===== src/rtl/ex_alu_stage_if.sv =====
// ex_alu_stage_if: ID/EX operand bundle into the EX stage and the EX/MEM outputs it produces.
interface ex_alu_stage_if #(parameter int WIDTH = 32);
  logic             in_valid;
  logic [1:0]       ALUOp;
  logic             ALUSrc;
  logic [5:0]       Funct;
  logic [WIDTH-1:0] ReadData1;
  logic [WIDTH-1:0] ReadData2;
  logic [WIDTH-1:0] Imm;
  logic [4:0]       RdIn;
  logic             stall_in;
  logic             flush;
  logic             out_valid;
  logic [WIDTH-1:0] ALUResult;
  logic             Zero;
  logic [WIDTH-1:0] WriteData;
  logic [4:0]       RdOut;
  logic             busy;
  modport master (
    output in_valid, ALUOp, ALUSrc, Funct, ReadData1, ReadData2, Imm, RdIn, stall_in, flush,
    input  out_valid, ALUResult, Zero, WriteData, RdOut, busy
  );
  modport slave (
    input  in_valid, ALUOp, ALUSrc, Funct, ReadData1, ReadData2, Imm, RdIn, stall_in, flush,
    output out_valid, ALUResult, Zero, WriteData, RdOut, busy
  );
endinterface


===== src/rtl/ex_alu_stage.sv =====
// ex_alu_stage: MIPS EX stage (operand B mux, ALU, EX/MEM register with stall/flush).
// Define EX_ALU_MULT_EN to add an iterative shift-add multiplier (Funct 011000) that asserts busy.
module ex_alu_stage #(
  parameter int WIDTH     = 32,
  parameter int MUL_STEPS = 32
) (
  input logic         clk,
  input logic         rst,
  ex_alu_stage_if.slave bus
);
  if (MUL_STEPS != WIDTH) begin : g_chk
    $error("MUL_STEPS must equal WIDTH");
  end
  logic [WIDTH-1:0] w_b, w_res;
  logic             w_idle, w_accept;
  logic             r_valid, r_zero;
  logic [WIDTH-1:0] r_res, r_wd;
  logic [4:0]       r_rd;
  assign w_b = bus.ALUSrc ? bus.Imm : bus.ReadData2;
  always_comb begin
    w_res = bus.ReadData1 + w_b;
    if (bus.ALUOp == 2'b01) w_res = bus.ReadData1 - w_b;
    else if (bus.ALUOp == 2'b10)
      case (bus.Funct)
        6'b100000: w_res = bus.ReadData1 + w_b;
        6'b100010: w_res = bus.ReadData1 - w_b;
        6'b100100: w_res = bus.ReadData1 & w_b;
        6'b100101: w_res = bus.ReadData1 | w_b;
        6'b101010: w_res = {{(WIDTH-1){1'b0}}, $signed(bus.ReadData1) < $signed(w_b)};
        default:   w_res = '0;
      endcase
  end
`ifdef EX_ALU_MULT_EN
  localparam int CW = $clog2(MUL_STEPS);
  typedef enum logic [1:0] {IDLE, MUL, DONE} state_t;
  state_t           r_state, w_next;
  logic [CW-1:0]    r_cnt;
  logic [WIDTH-1:0] r_mcand, r_mplier, r_acc, r_mwd;
  logic [4:0]       r_mrd;
  logic             w_fin;
  assign w_idle   = r_state == IDLE;
  assign w_accept = w_idle && bus.in_valid && bus.ALUOp == 2'b10 && bus.Funct == 6'b011000 &&
                    !bus.stall_in && !bus.flush;
  assign w_fin    = r_state == DONE && !bus.stall_in;
  assign bus.busy = !w_idle;
  always_ff @(posedge clk or posedge rst)
    if (rst) r_state <= IDLE;
    else     r_state <= w_next;
  always_comb begin
    w_next = r_state;
    case (r_state)
      IDLE:    w_next = w_accept ? MUL : IDLE;
      MUL:     w_next = bus.flush ? IDLE : (r_cnt == CW'(MUL_STEPS - 1) ? DONE : MUL);
      DONE:    w_next = (bus.flush || !bus.stall_in) ? IDLE : DONE;
      default: w_next = IDLE;
    endcase
  end
  // One partial product per cycle: multiplier consumed LSB first, multiplicand shifted up.
  always_ff @(posedge clk or posedge rst)
    if (rst) begin
      r_cnt    <= '0;
      r_mcand  <= '0;
      r_mplier <= '0;
      r_acc    <= '0;
      r_mwd    <= '0;
      r_mrd    <= '0;
    end else if (w_accept) begin
      r_cnt    <= '0;
      r_mcand  <= bus.ReadData1;
      r_mplier <= w_b;
      r_acc    <= '0;
      r_mwd    <= bus.ReadData2;
      r_mrd    <= bus.RdIn;
    end else if (r_state == MUL) begin
      r_cnt    <= r_cnt + 1'b1;
      r_acc    <= r_acc + (r_mplier[0] ? r_mcand : '0);
      r_mcand  <= r_mcand << 1;
      r_mplier <= r_mplier >> 1;
    end
`else
  assign w_idle   = 1'b1;
  assign w_accept = 1'b0;
  assign bus.busy = 1'b0;
`endif
  always_ff @(posedge clk or posedge rst)
    if (rst) begin
      r_valid <= 1'b0;
      r_res   <= '0;
      r_zero  <= 1'b0;
      r_wd    <= '0;
      r_rd    <= '0;
    end else if (bus.flush) r_valid <= 1'b0;
`ifdef EX_ALU_MULT_EN
    else if (w_fin) begin
      r_valid <= 1'b1;
      r_res   <= r_acc;
      r_zero  <= r_acc == '0;
      r_wd    <= r_mwd;
      r_rd    <= r_mrd;
    end
`endif
    else if (w_idle && !bus.stall_in) begin
      r_valid <= bus.in_valid && !w_accept;
      if (!w_accept) begin
        r_res  <= w_res;
        r_zero <= w_res == '0;
        r_wd   <= bus.ReadData2;
        r_rd   <= bus.RdIn;
      end
    end
  assign bus.out_valid = r_valid;
  assign bus.ALUResult = r_res;
  assign bus.Zero      = r_zero;
  assign bus.WriteData = r_wd;
  assign bus.RdOut     = r_rd;
endmodule


===== src/flat_wrapper.sv =====
// flat-port wrapper written by rule: the top's interface ports become plain ports
module ex_alu_stage_flat 
#(
  parameter int WIDTH     = 32,
  parameter int MUL_STEPS = 32
)
  (clk, rst, bus_in_valid, bus_ALUOp, bus_ALUSrc, bus_Funct, bus_ReadData1, bus_ReadData2, bus_Imm, bus_RdIn, bus_stall_in, bus_flush, bus_out_valid, bus_ALUResult, bus_Zero, bus_WriteData, bus_RdOut, bus_busy);
  ex_alu_stage_if #(.WIDTH(WIDTH)) bus_i ();
  input logic clk;
  input logic rst;
  input wire logic [$bits(bus_i.in_valid)-1:0] bus_in_valid;
  input wire logic [$bits(bus_i.ALUOp)-1:0] bus_ALUOp;
  input wire logic [$bits(bus_i.ALUSrc)-1:0] bus_ALUSrc;
  input wire logic [$bits(bus_i.Funct)-1:0] bus_Funct;
  input wire logic [$bits(bus_i.ReadData1)-1:0] bus_ReadData1;
  input wire logic [$bits(bus_i.ReadData2)-1:0] bus_ReadData2;
  input wire logic [$bits(bus_i.Imm)-1:0] bus_Imm;
  input wire logic [$bits(bus_i.RdIn)-1:0] bus_RdIn;
  input wire logic [$bits(bus_i.stall_in)-1:0] bus_stall_in;
  input wire logic [$bits(bus_i.flush)-1:0] bus_flush;
  output wire logic [$bits(bus_i.out_valid)-1:0] bus_out_valid;
  output wire logic [$bits(bus_i.ALUResult)-1:0] bus_ALUResult;
  output wire logic [$bits(bus_i.Zero)-1:0] bus_Zero;
  output wire logic [$bits(bus_i.WriteData)-1:0] bus_WriteData;
  output wire logic [$bits(bus_i.RdOut)-1:0] bus_RdOut;
  output wire logic [$bits(bus_i.busy)-1:0] bus_busy;
  assign bus_i.in_valid = bus_in_valid;
  assign bus_i.ALUOp = bus_ALUOp;
  assign bus_i.ALUSrc = bus_ALUSrc;
  assign bus_i.Funct = bus_Funct;
  assign bus_i.ReadData1 = bus_ReadData1;
  assign bus_i.ReadData2 = bus_ReadData2;
  assign bus_i.Imm = bus_Imm;
  assign bus_i.RdIn = bus_RdIn;
  assign bus_i.stall_in = bus_stall_in;
  assign bus_i.flush = bus_flush;
  assign bus_out_valid = bus_i.out_valid;
  assign bus_ALUResult = bus_i.ALUResult;
  assign bus_Zero = bus_i.Zero;
  assign bus_WriteData = bus_i.WriteData;
  assign bus_RdOut = bus_i.RdOut;
  assign bus_busy = bus_i.busy;
  ex_alu_stage #(.WIDTH(WIDTH), .MUL_STEPS(MUL_STEPS)) u_core (.clk(clk), .rst(rst), .bus(bus_i));
endmodule

===== config.mk =====
export PLATFORM = ihp-sg13g2
export DESIGN_NAME = ex_alu_stage_flat
export DESIGN_NICKNAME = d
export VERILOG_FILES = /design/src/rtl/ex_alu_stage_if.sv /design/src/rtl/ex_alu_stage.sv /design/src/flat_wrapper.sv
export SDC_FILE = /design/constraint.sdc
export NUM_CORES = 1
export LEC_CHECK = 0
export BUFFER_PORTS_ARGS = -buffer_cell sg13g2_buf_4
export CAP_MARGIN = 0
export CORE_ASPECT_RATIO = 0.6
export CORE_MARGIN = 20
export CORE_UTILIZATION = 30
export DETAILED_ROUTE_END_ITERATION = 12
export SYNTH_ARGS = -nofsm -noshare
export SYNTH_HDL_FRONTEND = slang
export SYNTH_SLANG_ARGS = --single-unit

===== constraint.sdc =====
create_clock -name clk -period 4.7 [get_ports clk]
set_clock_uncertainty 0.2 [all_clocks]
set_input_delay 1.41 -clock clk [delete_from_list [all_inputs] [get_ports clk]]
set_output_delay 1.41 -clock clk [all_outputs]
set_load 0.02 [all_outputs]

Word level (Yosys, flattened, before mapping)
Index checks and enable logic that the tools add are counted.
Operators by class
  bitwise logic cells: 4
  reductions and logical operators: 2
  equality and inequality tests: 8
  order comparisons: 1
  mux-type cells: 6
  $add $sub $neg: 2
Operator list (number)
  $pmux 32 s5: 1
  $mux 32: 3
  $add 32x32->32: 1
  $and 32x32->32: 1
  $logic_not 32->1: 1
  $lt 32x32->1: 1
  $or 32x32->32: 1
  $sub 32x32->32: 1
  $eq 6x6->1 const B: 5
  $eq 2x1->1 const B: 1
  $eq 2x2->1 const B: 1
  $mux 1: 2
  $ne 2x1->1 const B: 1
  $not 1->1: 2
  $reduce_and 2->1: 1
Word-level totals
  word-level logic and storage cells: 28
  register bits: 71

Logic depth before layout (Yosys ltp)
Gate-level depths: netlist of the first run.
  depth in word-level cells: 6
  gate-level depth with buffers: 26

Worst setup path before layout of the first run
Ideal clock, no wire load.
  path type: input-to-reg
  start: in bus_ALUSrc
  end: reg u_core.r_zero (netlist: u_core.bus.Zero)
  setup time: 0.117 ns
  stages on the path: 22
  slack: 0.291 ns
  arrival time: 4.091 ns
  data required time: 4.383 ns
  cells stage by stage: buf_16 -> mux2_2 -> buf_8 -> xnor2_1 -> nand4_1 -> a221oi_1 -> nand3b_1 -> o21ai_1 -> a221oi_1 -> nor4_1 -> nor4_2 -> nor4_2 -> o21ai_1 -> nand4_1 -> nand3_1 -> a21oi_2 -> o21ai_1 -> buf_4 -> o21ai_1 -> a221oi_1 -> a221oi_1 -> a21o_1
Between the ends
  longest elaborated chain between the ends: 6
Ends and longest elaborated chain
  start: declaration: line flat_wrapper.sv:13  | input wire logic [$bits(bus_i.ALUSrc)-1:0] bus_ALUSrc;
  $mux 32 (*): line ex_alu_stage.sv:19  | assign w_b = bus.ALUSrc ? bus.Imm : bus.ReadData2;
  $sub 32x32->32 (tied with other cells): line ex_alu_stage.sv:22, ex_alu_stage.sv:26
  $pmux 32 s5: line ex_alu_stage.sv:24  | case (bus.Funct)
  $mux 32: line ex_alu_stage.sv:23  | else if (bus.ALUOp == 2'b10)
  $mux 32 (*): line ex_alu_stage.sv:22  | if (bus.ALUOp == 2'b01) w_res = bus.ReadData1 - w_b;
  $logic_not 32->1 (*): line ex_alu_stage.sv:106  | r_zero <= w_res == '0;
  end signal: assignment: line ex_alu_stage.sv:89  | r_zero <= 1'b0;
  end signal: assignment: line ex_alu_stage.sv:106
  end: declaration: line ex_alu_stage.sv:16  | logic r_valid, r_zero;
Every way passes the cells marked *; elsewhere a longest branch is shown, timed or not.
A chain may end at the register's enable or synchronous reset.

Worst setup path in the final report of the first run
Ends and elaborated chain as after synthesis.

==> impl_results.md, run 1 <==
* Worst EP required at 4690 ps
* Post-Layout Cell Count at 1446
* Cts bufs inserted at 17
* CP arrival at 4550 ps
* Initial detailed-routing violation count at 338
* Max Cap Viol at 0
* CTS root buf: buf_8
* DRT Wirelength at 42400 µm
* Synth top cells by count: a21oi_1 (127), nand2_1 (105), o21ai_1 (97)
* Hold bufs inserted after CTS at 0
* Worst setup path category: in2reg
* Row count at 42
* Fillers at between 2000 and 3000
* Clock Path Buffers at 2
* Ys Warns at 1
* Distinct cells, synth at 35
* Final worst-path cycle share at 97.1%
* Mapped Area at 13400 µm²
* Design area at 18300 µm²
* Hpwl dp at about 36000 µm
* Drt wl/cell at 29.3 µm
* Final net count at 1554
* Vias in the first global route at 8919
* Place WS at -373 ps
* Status: complete, but fails checks
* Remaining DRCs at 0
* Die Width at 313 µm
* Clock slew at reported path FFs at 30 ps
* Failing checks: max-fanout violations
* Starting Density at between 30% and 40%
* Synth area leaders: dfrbpq_1 (26%), mux2_1 (10%), a21oi_1 (8.6%), o21ai_1 (6.6%), nand2_1 (5.7%)
* Yosys reg bits at 71
* Worst hold path type: reg2reg
* F_max at ~220 MHz
* Area leader, netlist: dfrbpq_1
* Total track usage at 8.56%
* Final setup margin at 135 ps
* Port-buffer cells at approximately 190
* Top-count cell post-synth: a21oi_1
* Antenna Cells at 0
* Inst Count DP at 1393
* Area Growth Syn to Fin at 37.0%
* Worst slew pin tran at 482 ps
* Chip Height at 204 µm
* Global-route wire length before repair at 62400 µm
* Floorplan core area at 43200 µm²
* Largest net degree at the start of global routing at 17
* Tap cell count at 0
* Hold Path Stages at 2
* H-tree level count at 4
* Seq/Total Area, Yosys at 26.0%
* Worst hold slack at 108 ps
* Main flop type after synthesis: dfrbpq_1
* Worst slew margin at just over 80%
* Power Dens Cells at 145 nW/µm²
* CTS sink count at between 70 and 80
* LEAKAGE at 1.67 µW
* Mapped Cells at 1054
* Die area at around 64000 µm²
* DRT antenna net count at 0
* Layout cell share with drive strength beyond 1 at 17.0%
* Avg Cell Area, Syn at 12.7 µm²
* Synthesized net count at 1169
* Final Hold Vio Count at 0
* Peak supply drop at 7890 µV
* Post-route minimum period at 4570 ps
* GRT overflow at 0
* Max-slew violations at 0
* Pins over their fanout limit at 1
* CTS tree: done
* Initial antenna violation count at 0
* Vias per std cell at 5.96
* # IOs at 187
* Detailed Routing Iterations Pass 1 at 5
* Setup Viol. Count Final at 0
* Setup crit start kind: input pin
* Final Wtd Congestion at 0.553
* Worst skew pair latency at 300 ps
* Worst-path fanout max at 8
* Synth top area share at between 20 and 30%
* DP Area at ~17000 µm²
* DR vias at 8616
* Worst setup EP type: flop
* Reg2reg path depth at 2
## per-layer routing
metal	global-route usage [%]	wire length [µm]	vias to the layer above	share of wire [%]
Metal1	-	-	4490	-
Metal5	0	0	-	0
Metal4	0.00671	803	0	1.9
Metal2	17.7	19500	3950	46
Metal3	16.6	22100	176	52
## per-stage QoR
step	power (µW)	util, %	setup TNS [ps]
after floorplan	1470	-	0
after global placement	1860	39.8	-910
after detailed placement	1870	39.8	-1280
after CTS	2660	41.7	0
after global routing	2790	42.5	-95.9
final	2660	42.5	0
## state kept, by name (all words and copies together) (netlist names)
| signal | flops |
|---|---|
| u_core.bus.Zero | 1 |
| u_core.bus.WriteData | 32 |
| u_core.bus.RdOut | 5 |
| u_core.bus.out_valid | 1 |
| u_core.bus.ALUResult | 32 |
## power breakdown
part,total (µW),internal (µW),switching (µW)
registers,985,943,41.3
clock network,770,516,253
logic,905,436,469
## cell usage in the layout (no fill, tap or decap), types with 26 or more instances in the layout
| cell | count |
|---|---|
| xor2_1 | 26 |
| nand2b_1 | 27 |
| inv_1 | 52 |
| a21o_1 | 30 |
| nand2_1 | 105 |
| a221oi_1 | 26 |
| dfrbpq_1 | 71 |
| mux2_1 | 73 |
| o21ai_1 | 97 |
| a21oi_1 | 125 |
| a22oi_1 | 29 |
| xnor2_1 | 51 |
| buf_4 | 188 |
| nor2_1 | 93 |
| nand3_1 | 29 |
| buf_1 | 252 |
## cell families after synthesis
| logic type | synth area share [%] |
|---|---|
| AO/OA/AOI/OAI | 23.4 |
| XOR/XNOR | 8.35 |
| buffers and inverters | 7.78 |
| flip-flops | 26.0 |
| multiplexers | 10.2 |
| other | 0.0542 |
| AND/OR/NAND/NOR | 24.2 |
## path summary, 6_finish.rpt
check                                                        to  slack [ps]                                 start
setup / recovery                    u_core.bus.Zero$_DFFE_PP0P_         130                            bus_ALUSrc
hold / removal             u_core.bus.ALUResult[27]$_DFFE_PP0P_         110  u_core.bus.ALUResult[27]$_DFFE_PP0P_
setup reg to reg                    u_core.bus.Zero$_DFFE_PP0P_        4000           u_core.bus.Zero$_DFFE_PP0P_
hold reg to reg            u_core.bus.ALUResult[27]$_DFFE_PP0P_         110  u_core.bus.ALUResult[27]$_DFFE_PP0P_
max in group asynchronous  u_core.bus.WriteData[15]$_DFFE_PP0P_        2300                                   rst
min in group asynchronous  u_core.bus.ALUResult[27]$_DFFE_PP0P_        1240                                   rst
## worst max-delay path: stages
cell      delay [ps]
buf_16            60
buf_4            100
mux2_1           200
nand3_1           80
nand4_1          200
a221oi_1         210
buf_1            130
nand3b_1          90
o21ai_1           80
a221oi_1         170
buf_2            140
nor4_2            60
nor4_2           160
nor4_2            70
o21ai_1          160
nand4_1          160
nand3_1          100
a21oi_2           80
o21ai_1          170
buf_8            130
o21ai_1           60
a21o_1           140
a221oi_1         130
buf_2            120
a21o_1           100
## what timing repair did
| item | 4_1_cts | 5_1_grt |
|---|---|---|
| pin swaps | 3 | 31 |
| resized for setup | 0 | 16 |
| endpoints found under the setup margin | 2 | 5 |
| setup buffers | 3 | 25 |
## final cells by class
cell class                 count  area [µm²]  area share, %
sequential                    71        3480           19.0
tie                            1        7.26         0.0396
clock inverter                 9        49.0          0.267
timing repair buffer         462        4900           26.7
clock buffer                  17         749           4.08
inverter                      43         234           1.28
multi-input combinational    843        8930           48.7
(Power assumes the default switching activity.)
==> run 2, diff against run 1 <==
- REMOVE_ABC_BUFFERS: default -> 1
==> run 2 against run 1 <==
Compared with the run above: the run still ends with max-fanout violations unresolved; critical path depth is 1 higher; final cell count decreased by 0.55%; global-route usage fell by 0.18 points; core utilization shrank 0.25 points; die area unchanged; highest routed layer is now Metal5; flip-flop and latch count stayed put; register-to-register slack is essentially flat; combinational power fell by 2%; worst hold slack got worse by 7.0 ps; wire length down 3.3%.
==> impl_results.md, run 2 (synthesis results as in run 1) <==
* Status: complete, but fails checks (unchanged)
* Failing checks: max-fanout violations (unchanged)
* DRT antenna net count at 0 (unchanged)
* Top delay family on crit path: compound AO/OA/AOI/OAI gates (unchanged)
* Starting Density at 31.0% (unchanged)
* Worst-path fanout max at 8 (unchanged)
* Metal4 wire length at 972 µm (was 803 µm)
* Setup TNS at 0 ps (unchanged)
* CTS root buf: buf_8 (unchanged)
* Hold bufs inserted after CTS at 0 (unchanged)
* Initial antenna violation count at 0 (unchanged)
* Die Width at 313 µm (unchanged)
* # IOs at 187 (unchanged)
* F_max at 216 MHz (was 219 MHz)
* Row count at 42 (unchanged)
* Floorplan core area at 43200 µm² (unchanged)
* Port-buffer cells at 185 (unchanged)
* Worst EP required at 4690 ps (about the same)
* Largest net degree at the start of global routing at 17 (unchanged)
* CTS sink count at 71 (unchanged)
* Drt wl/cell at 28.5 µm (was 29.3 µm)
* Setup Viol. Count Final at 0 (unchanged)
* Detailed Routing Iterations Pass 1 at 4 (was 5)
* Remaining DRCs at 0 (unchanged)
* Power Dens Cells at 144 nW/µm² (was 145 nW/µm²)
* Worst setup path category: in2reg (unchanged)
* H-tree level count at 4 (unchanged)
* Global-route wire length before repair at 61600 µm (was 62400 µm)
* Die area at 63700 µm² (unchanged)
* Worst reg2reg setup slack at 4010 ps (was 4000 ps)
* Worst setup EP type: flop (unchanged)
* GRT overflow at 0 (unchanged)
* Max-slew violations at 0 (unchanged)
* Total track usage at 8.38% (was 8.56%)
* Max stage delay on crit path at 230 ps (was 210 ps)
* Reg2reg path depth at 2 (unchanged)
* Antenna Cells at 0 (unchanged)
* CP arrival at 4630 ps (was 4550 ps)
* Post-route minimum period at 4640 ps (was 4570 ps)
* Worst skew pair latency at 300 ps (about the same)
* Routed length on Metal2 at 18600 µm (was 19500 µm)
* CP max stage cell: mux2_2 (was a221oi_1)
* Final net count at 1546 (was 1554)
* Hpwl dp at 34500 µm (was 35600 µm)
* RSZ-0062 raised after global routing: true
* R2R Path End: u_core.bus.Zero$_DFFE_PP0P_ (unchanged)
* DP Area at 17200 µm² (about the same)
* Worst hold path type: reg2reg (unchanged)
* Cts bufs inserted at 17 (unchanged)
* Initial detailed-routing violation count at 407 (was 338)
* Vias per std cell at 6.00 (was 5.96)
* Pins over their fanout limit at 1 (unchanged)
* Clock Path Buffers at 2 (unchanged)
* Chip Height at 204 µm (unchanged)
* Vias in the first global route at 8997 (was 8919)
* Clock slew at reported path FFs at 30 ps (about the same)
* Design area at 18200 µm² (was 18300 µm²)
* Max Cap Viol at 0 (unchanged)
* Tap cell count at 0 (unchanged)
* Setup crit start kind: input pin (unchanged)
* Area Growth Syn to Fin at 36.2% (was 37.0%)
* R2R Path Start: u_core.bus.Zero$_DFFE_PP0P_ (unchanged)
* Metal3 Wirelength at 21300 µm (was 22100 µm)
* Commonest non-fill, non-tap cells in the layout: buf_1 (246), buf_4 (188), a21oi_1 (125) (was buf_1 (252), buf_4 (188), a21oi_1 (125))
* LEAKAGE at 1.68 µW (was 1.67 µW)
* Final Hold Vio Count at 0 (unchanged)
* Worst slew pin tran at 378 ps (was 482 ps)
* Total power at 2640 µW (was 2660 µW)
* Layout cell share with drive strength beyond 1 at 16.8% (was 17.0%)
* DR vias at 8621 (was 8616)
* Leading cell type in the layout, fill and taps excluded: buf_1 (unchanged)
* DRT Wirelength at 41000 µm (was 42400 µm)
* Most Frequent Cell on Critical Path: o21ai_1 (unchanged)
* Final worst-path cycle share at 98.7% (was 97.1%)
* Place WS at -561 ps (was -373 ps)
* Final setup margin at 59.6 ps (was 135 ps)
* Hold Path End: u_core.bus.out_valid$_DFFE_PP0P_ (was u_core.bus.ALUResult[27]$_DFFE_PP0P_)
* Final Wtd Congestion at 0.552 (was 0.553)
* Worst Path Buf+Inv at 7 (was 6)
* Worst slew margin at 84.9% (was 80.8%)
* Hold Path Stages at 2 (unchanged)
* Hold_sp: u_core.bus.out_valid$_DFFE_PP0P_ (was u_core.bus.ALUResult[27]$_DFFE_PP0P_)
* Peak supply drop at 3300 µV (was 7890 µV)
* CTS tree: done (unchanged)
[run 2: changes by cell type in the layout (fill, tap and decap cells not counted), sizes merged]
cell  previous run  this run
buf            479       471
[run 2: report_power, final]
part / internal (µW) / switching (µW)
sequential: 944 / 41.8
clock: 516 / 245
combinational: 429 / 458
[run 2: final cells by class]
| class | count | area [µm²] |
|---|---|---|
| inverters | 43 | 234 |
| flip-flops and latches | 71 | 3480 |
| clock buffers | 17 | 749 |
| tie cells | 1 | 7.26 |
| fillers | 2733 | 25000 |
| multi-input cells | 843 | 8920 |
| clock inverters | 9 | 49.0 |
| repair buffers | 454 | 4800 |
[run 2: how the worst max path moves through the flow]
stage	from	endpoint	cells past startpoint
floorplan	bus_ALUSrc	u_core.bus.ALUResult[31]$_DFFE_PP0P_	19
global placement	bus_ALUSrc	u_core.bus.Zero$_DFFE_PP0P_	24
detailed placement	bus_ALUSrc	u_core.bus.Zero$_DFFE_PP0P_	22
CTS	bus_ALUSrc	u_core.bus.Zero$_DFFE_PP0P_	24
global route	bus_ALUSrc	u_core.bus.Zero$_DFFE_PP0P_	26
finish	bus_ALUSrc	u_core.bus.Zero$_DFFE_PP0P_	26
[run 2: what timing repair did]
action / in CTS / in global routing
setup endpoints to repair: 4 / 7
endpoints found under the hold margin: 0 / 0
pin swaps: 10 / 31
resized for setup: 6 / 13
setup buffers: 5 / 12
[run 2: worst register-to-register path, stage by stage, from the launching register on]
cell      delay [ps]
dfrbpq_1         200
and2_1            80
a21o_1           100
[run 2: layer usage]
metal	track usage (%)	part of all wire (%)
Metal5	0.0428	0.21
Metal4	0	2.4
Metal3	16.1	52
Metal2	17.4	45
[run 2: stage by stage]
| step | util, % | std cells | hold WS (ps) |
|---|---|---|---|
| after CTS | 41.7 | 1426 | 103 |
| after global placement | 39.7 | 1394 | 89.6 |
| after detailed placement | 39.7 | 1395 | 96.9 |
| final | 42.2 | 1438 | 101 |
| after global routing | 42.2 | 1438 | 116 |
| after floorplan | - | 958 | 128 |
==> run 3, diff against run 2 <==
==> constraint.sdc (replaced) <==
create_clock -name clk -period 4.7 [get_ports clk]
set_clock_uncertainty 0.2 [all_clocks]
set_input_delay 0.47 -clock clk [delete_from_list [all_inputs] [get_ports clk]]
set_output_delay 0.47 -clock clk [all_outputs]
set_load 0.02 [all_outputs]
==> run 3 against run 2 <==
Compared with the run above: the run still ends with max-fanout violations unresolved; die area unchanged; maximum frequency up 10%; wire length down 2.6%; core utilization down 3.8 points; flip-flop and latch count unchanged; power down 3.3%; via count down 7.1%; combinational power down 10%; worst hold slack worse by 7.8 ps; critical endpoint unchanged; largest cell class unchanged; highest routed layer unchanged.
==> impl_results.md, run 3 (synthesis results as in run 1) <==
* R2R Path End: u_core.bus.ALUResult[22]$_DFFE_PP0P_ (was u_core.bus.Zero$_DFFE_PP0P_)
* Cts bufs inserted at 17 (unchanged)
* Commonest non-fill, non-tap cells in the layout: buf_4 (185), a21oi_1 (127), nand2_1 (105) (was buf_1 (246), buf_4 (188), a21oi_1 (125))
* Final net count at 1349 (was 1546)
* Max-slew violations at 0 (unchanged)
* Setup TNS at 0 ps (unchanged)
* Pins over their fanout limit at 1 (unchanged)
* R2R Path Start: u_core.bus.ALUResult[22]$_DFFE_PP0P_ (was u_core.bus.Zero$_DFFE_PP0P_)
* Floorplan core area at 43200 µm² (unchanged)
* DR vias at 8006 (was 8621)
* Vias in the first global route at 8337 (was 8997)
* Final setup margin at 496 ps (was 59.6 ps)
* Worst setup EP type: flop (unchanged)
* Reg2reg path depth at 1 (was 2)
* GRT overflow at 0 (unchanged)
* Vias per std cell at 6.45 (was 6.00)
* Clock slew at reported path FFs at 30 ps (about the same)
* Final Hold Vio Count at 0 (unchanged)
* Setup Viol. Count Final at 0 (unchanged)
* Sequential standard cell area at 3480 µm² (unchanged)
* Total track usage at 8.12% (was 8.38%)
* Design area at 16600 µm² (was 18200 µm²)
* Antenna Cells at 0 (unchanged)
* Hold_sp: bus_flush (was u_core.bus.out_valid$_DFFE_PP0P_)
* DRT Wirelength at 39900 µm (was 41000 µm)
* Post-route minimum period at 4200 ps (was 4640 ps)
* Worst hold path type: in2reg (was reg2reg)
* Leading cell type in the layout, fill and taps excluded: buf_4 (was buf_1)
* Setup crit start kind: input pin (unchanged)
* Global-route wire length before repair at 59200 µm (was 61600 µm)
* Failing checks: max-fanout violations (unchanged)
* Worst slew pin tran at 537 ps (was 378 ps)
* Largest net degree at the start of global routing at 17 (unchanged)
* Hpwl dp at 33400 µm (was 34500 µm)
* Worst reg2reg setup slack at 4010 ps (about the same)
* F_max at 238 MHz (was 216 MHz)
* # IOs at 187 (unchanged)
* Initial antenna violation count at 0 (unchanged)
* Tap cell count at 0 (unchanged)
* Die area at 63700 µm² (unchanged)
* Hold Path Stages at 2 (unchanged)
* Multi-input logic area at 8860 µm² (was 8920 µm²)
* CTS root buf: buf_8 (unchanged)
* Worst-path fanout max at 8 (unchanged)
* CTS sink count at 71 (unchanged)
* Detailed Routing Iterations Pass 1 at 6 (was 4)
* Worst slew margin at 78.6% (was 84.9%)
* Final worst-path cycle share at 89.4% (was 98.7%)
* Hold bufs inserted after CTS at 0 (unchanged)
* Starting Density at 31.0% (unchanged)
* Worst EP required at 4690 ps (about the same)
* LEAKAGE at 1.77 µW (was 1.68 µW)
* Port-buffer cells at 185 (unchanged)
* Layout cell share with drive strength beyond 1 at 16.8% (about the same)
* Place WS at 216 ps (was -561 ps)
* Post-cts sizing count at 0 (was 6)
* Chip Height at 204 µm (unchanged)
* Die Width at 313 µm (unchanged)
* Fillers at 2797 (was 2733)
* Hold Path End: u_core.bus.out_valid$_DFFE_PP0P_ (unchanged)
* RSZ-0062 raised after global routing: false (was true)
* Setup Fix Bufs, Post-CTS at 0 (was 5)
* CP arrival at 4190 ps (was 4630 ps)
* DP Area at 15800 µm² (was 17200 µm²)
* CTS tree: done (unchanged)
* Worst skew pair latency at 310 ps (was 300 ps)
* Initial detailed-routing violation count at 491 (was 407)
* Area Growth Syn to Fin at 23.9% (was 36.2%)
* Max Cap Viol at 0 (unchanged)
* Final Wtd Congestion at 0.541 (was 0.552)
* Peak supply drop at 4720 µV (was 3300 µV)
* Clock Path Buffers at 2 (unchanged)
* Row count at 42 (unchanged)
* Status: complete, but fails checks (unchanged)
* H-tree level count at 4 (unchanged)
* Remaining DRCs at 0 (unchanged)
* DRT antenna net count at 0 (unchanged)
* Drt wl/cell at 32.1 µm (was 28.5 µm)
* Power Dens Cells at 154 nW/µm² (was 144 nW/µm²)
* Worst setup path category: in2reg (unchanged)
## run 3: cell types whose count changed in the layout (fill, tap and decap cells not counted)
cell	before	now
buf_1	246	72
buf_2	16	0
mux2_1	70	74
mux2_2	5	1
nor4_1	2	6
nor4_2	7	3
buf_4	188	185
a21oi_1	125	127
a21oi_2	3	1
buf_16	18	16
buf_8	3	1
## run 3: how the worst max path moves through the flow
stage	startpoint	end	slack [ps]	depth (start not counted)
2_1_floorplan	bus_ALUSrc	u_core.bus.ALUResult[31]$_DFFE_PP0P_	1270	19
3_3_place_gp	bus_ALUSrc	u_core.bus.Zero$_DFFE_PP0P_	380	22
3_5_place_dp	bus_ALUSrc	u_core.bus.Zero$_DFFE_PP0P_	220	22
4_1_cts	bus_ALUSrc	u_core.bus.Zero$_DFFE_PP0P_	550	22
5_1_grt	bus_ALUSrc	u_core.bus.Zero$_DFFE_PP0P_	160	23
6_report	bus_ALUSrc	u_core.bus.Zero$_DFFE_PP0P_	500	22
## run 3: worst max-delay path, stage by stage
cell and delay [ps]:
buf_4 100, buf_1 190, buf_1 230, mux2_1 260, nand3_1 70, a221oi_1 150
o21ai_1 260, and3_2 210, o21ai_1 100, a221oi_1 260, nor4_1 140, nor4_2 210
nor4_2 90, o21ai_1 160, nand4_1 150, nand3_1 120, a21oi_2 90, o21ai_1 290
mux2_1 200, a22oi_1 100, nor4_1 200, a21o_1 150
## run 3: area by class of cell
class / instances / share of cell area, %
repair buffers: 257 / 19.3
multi-input cells: 843 / 53.4
clock buffers: 17 / 4.52
clock inverters: 9 / 0.295
flip-flops and latches: 71 / 21.0
tie cells: 1 / 0.0438
inverters: 43 / 1.41
## run 3: per-stage QoR
step,hold WS (ps),power (µW),util [%],instances
after floorplan,128,1440,-,958
after global placement,88.9,1780,36.5,1215
after detailed placement,96.7,1790,36.5,1215
after CTS,73.6,2560,38.4,1241
after global routing,76.6,2670,38.4,1241
final,92.9,2550,38.4,1241
## run 3: routing by layer
metal	vias up	global-route usage [%]	routed length, µm
Metal1	4078	-	-
Metal2	3736	16.8	18100
Metal3	187	15.6	20800
Metal4	5	0.101	910
Metal5	-	0	48
## run 3: report_power, final
group	switching, µW	total [µW]	internal [µW]
registers	44.6	988	944
logic	432	798	366
clock network	245	762	516
total	722	2550	1830
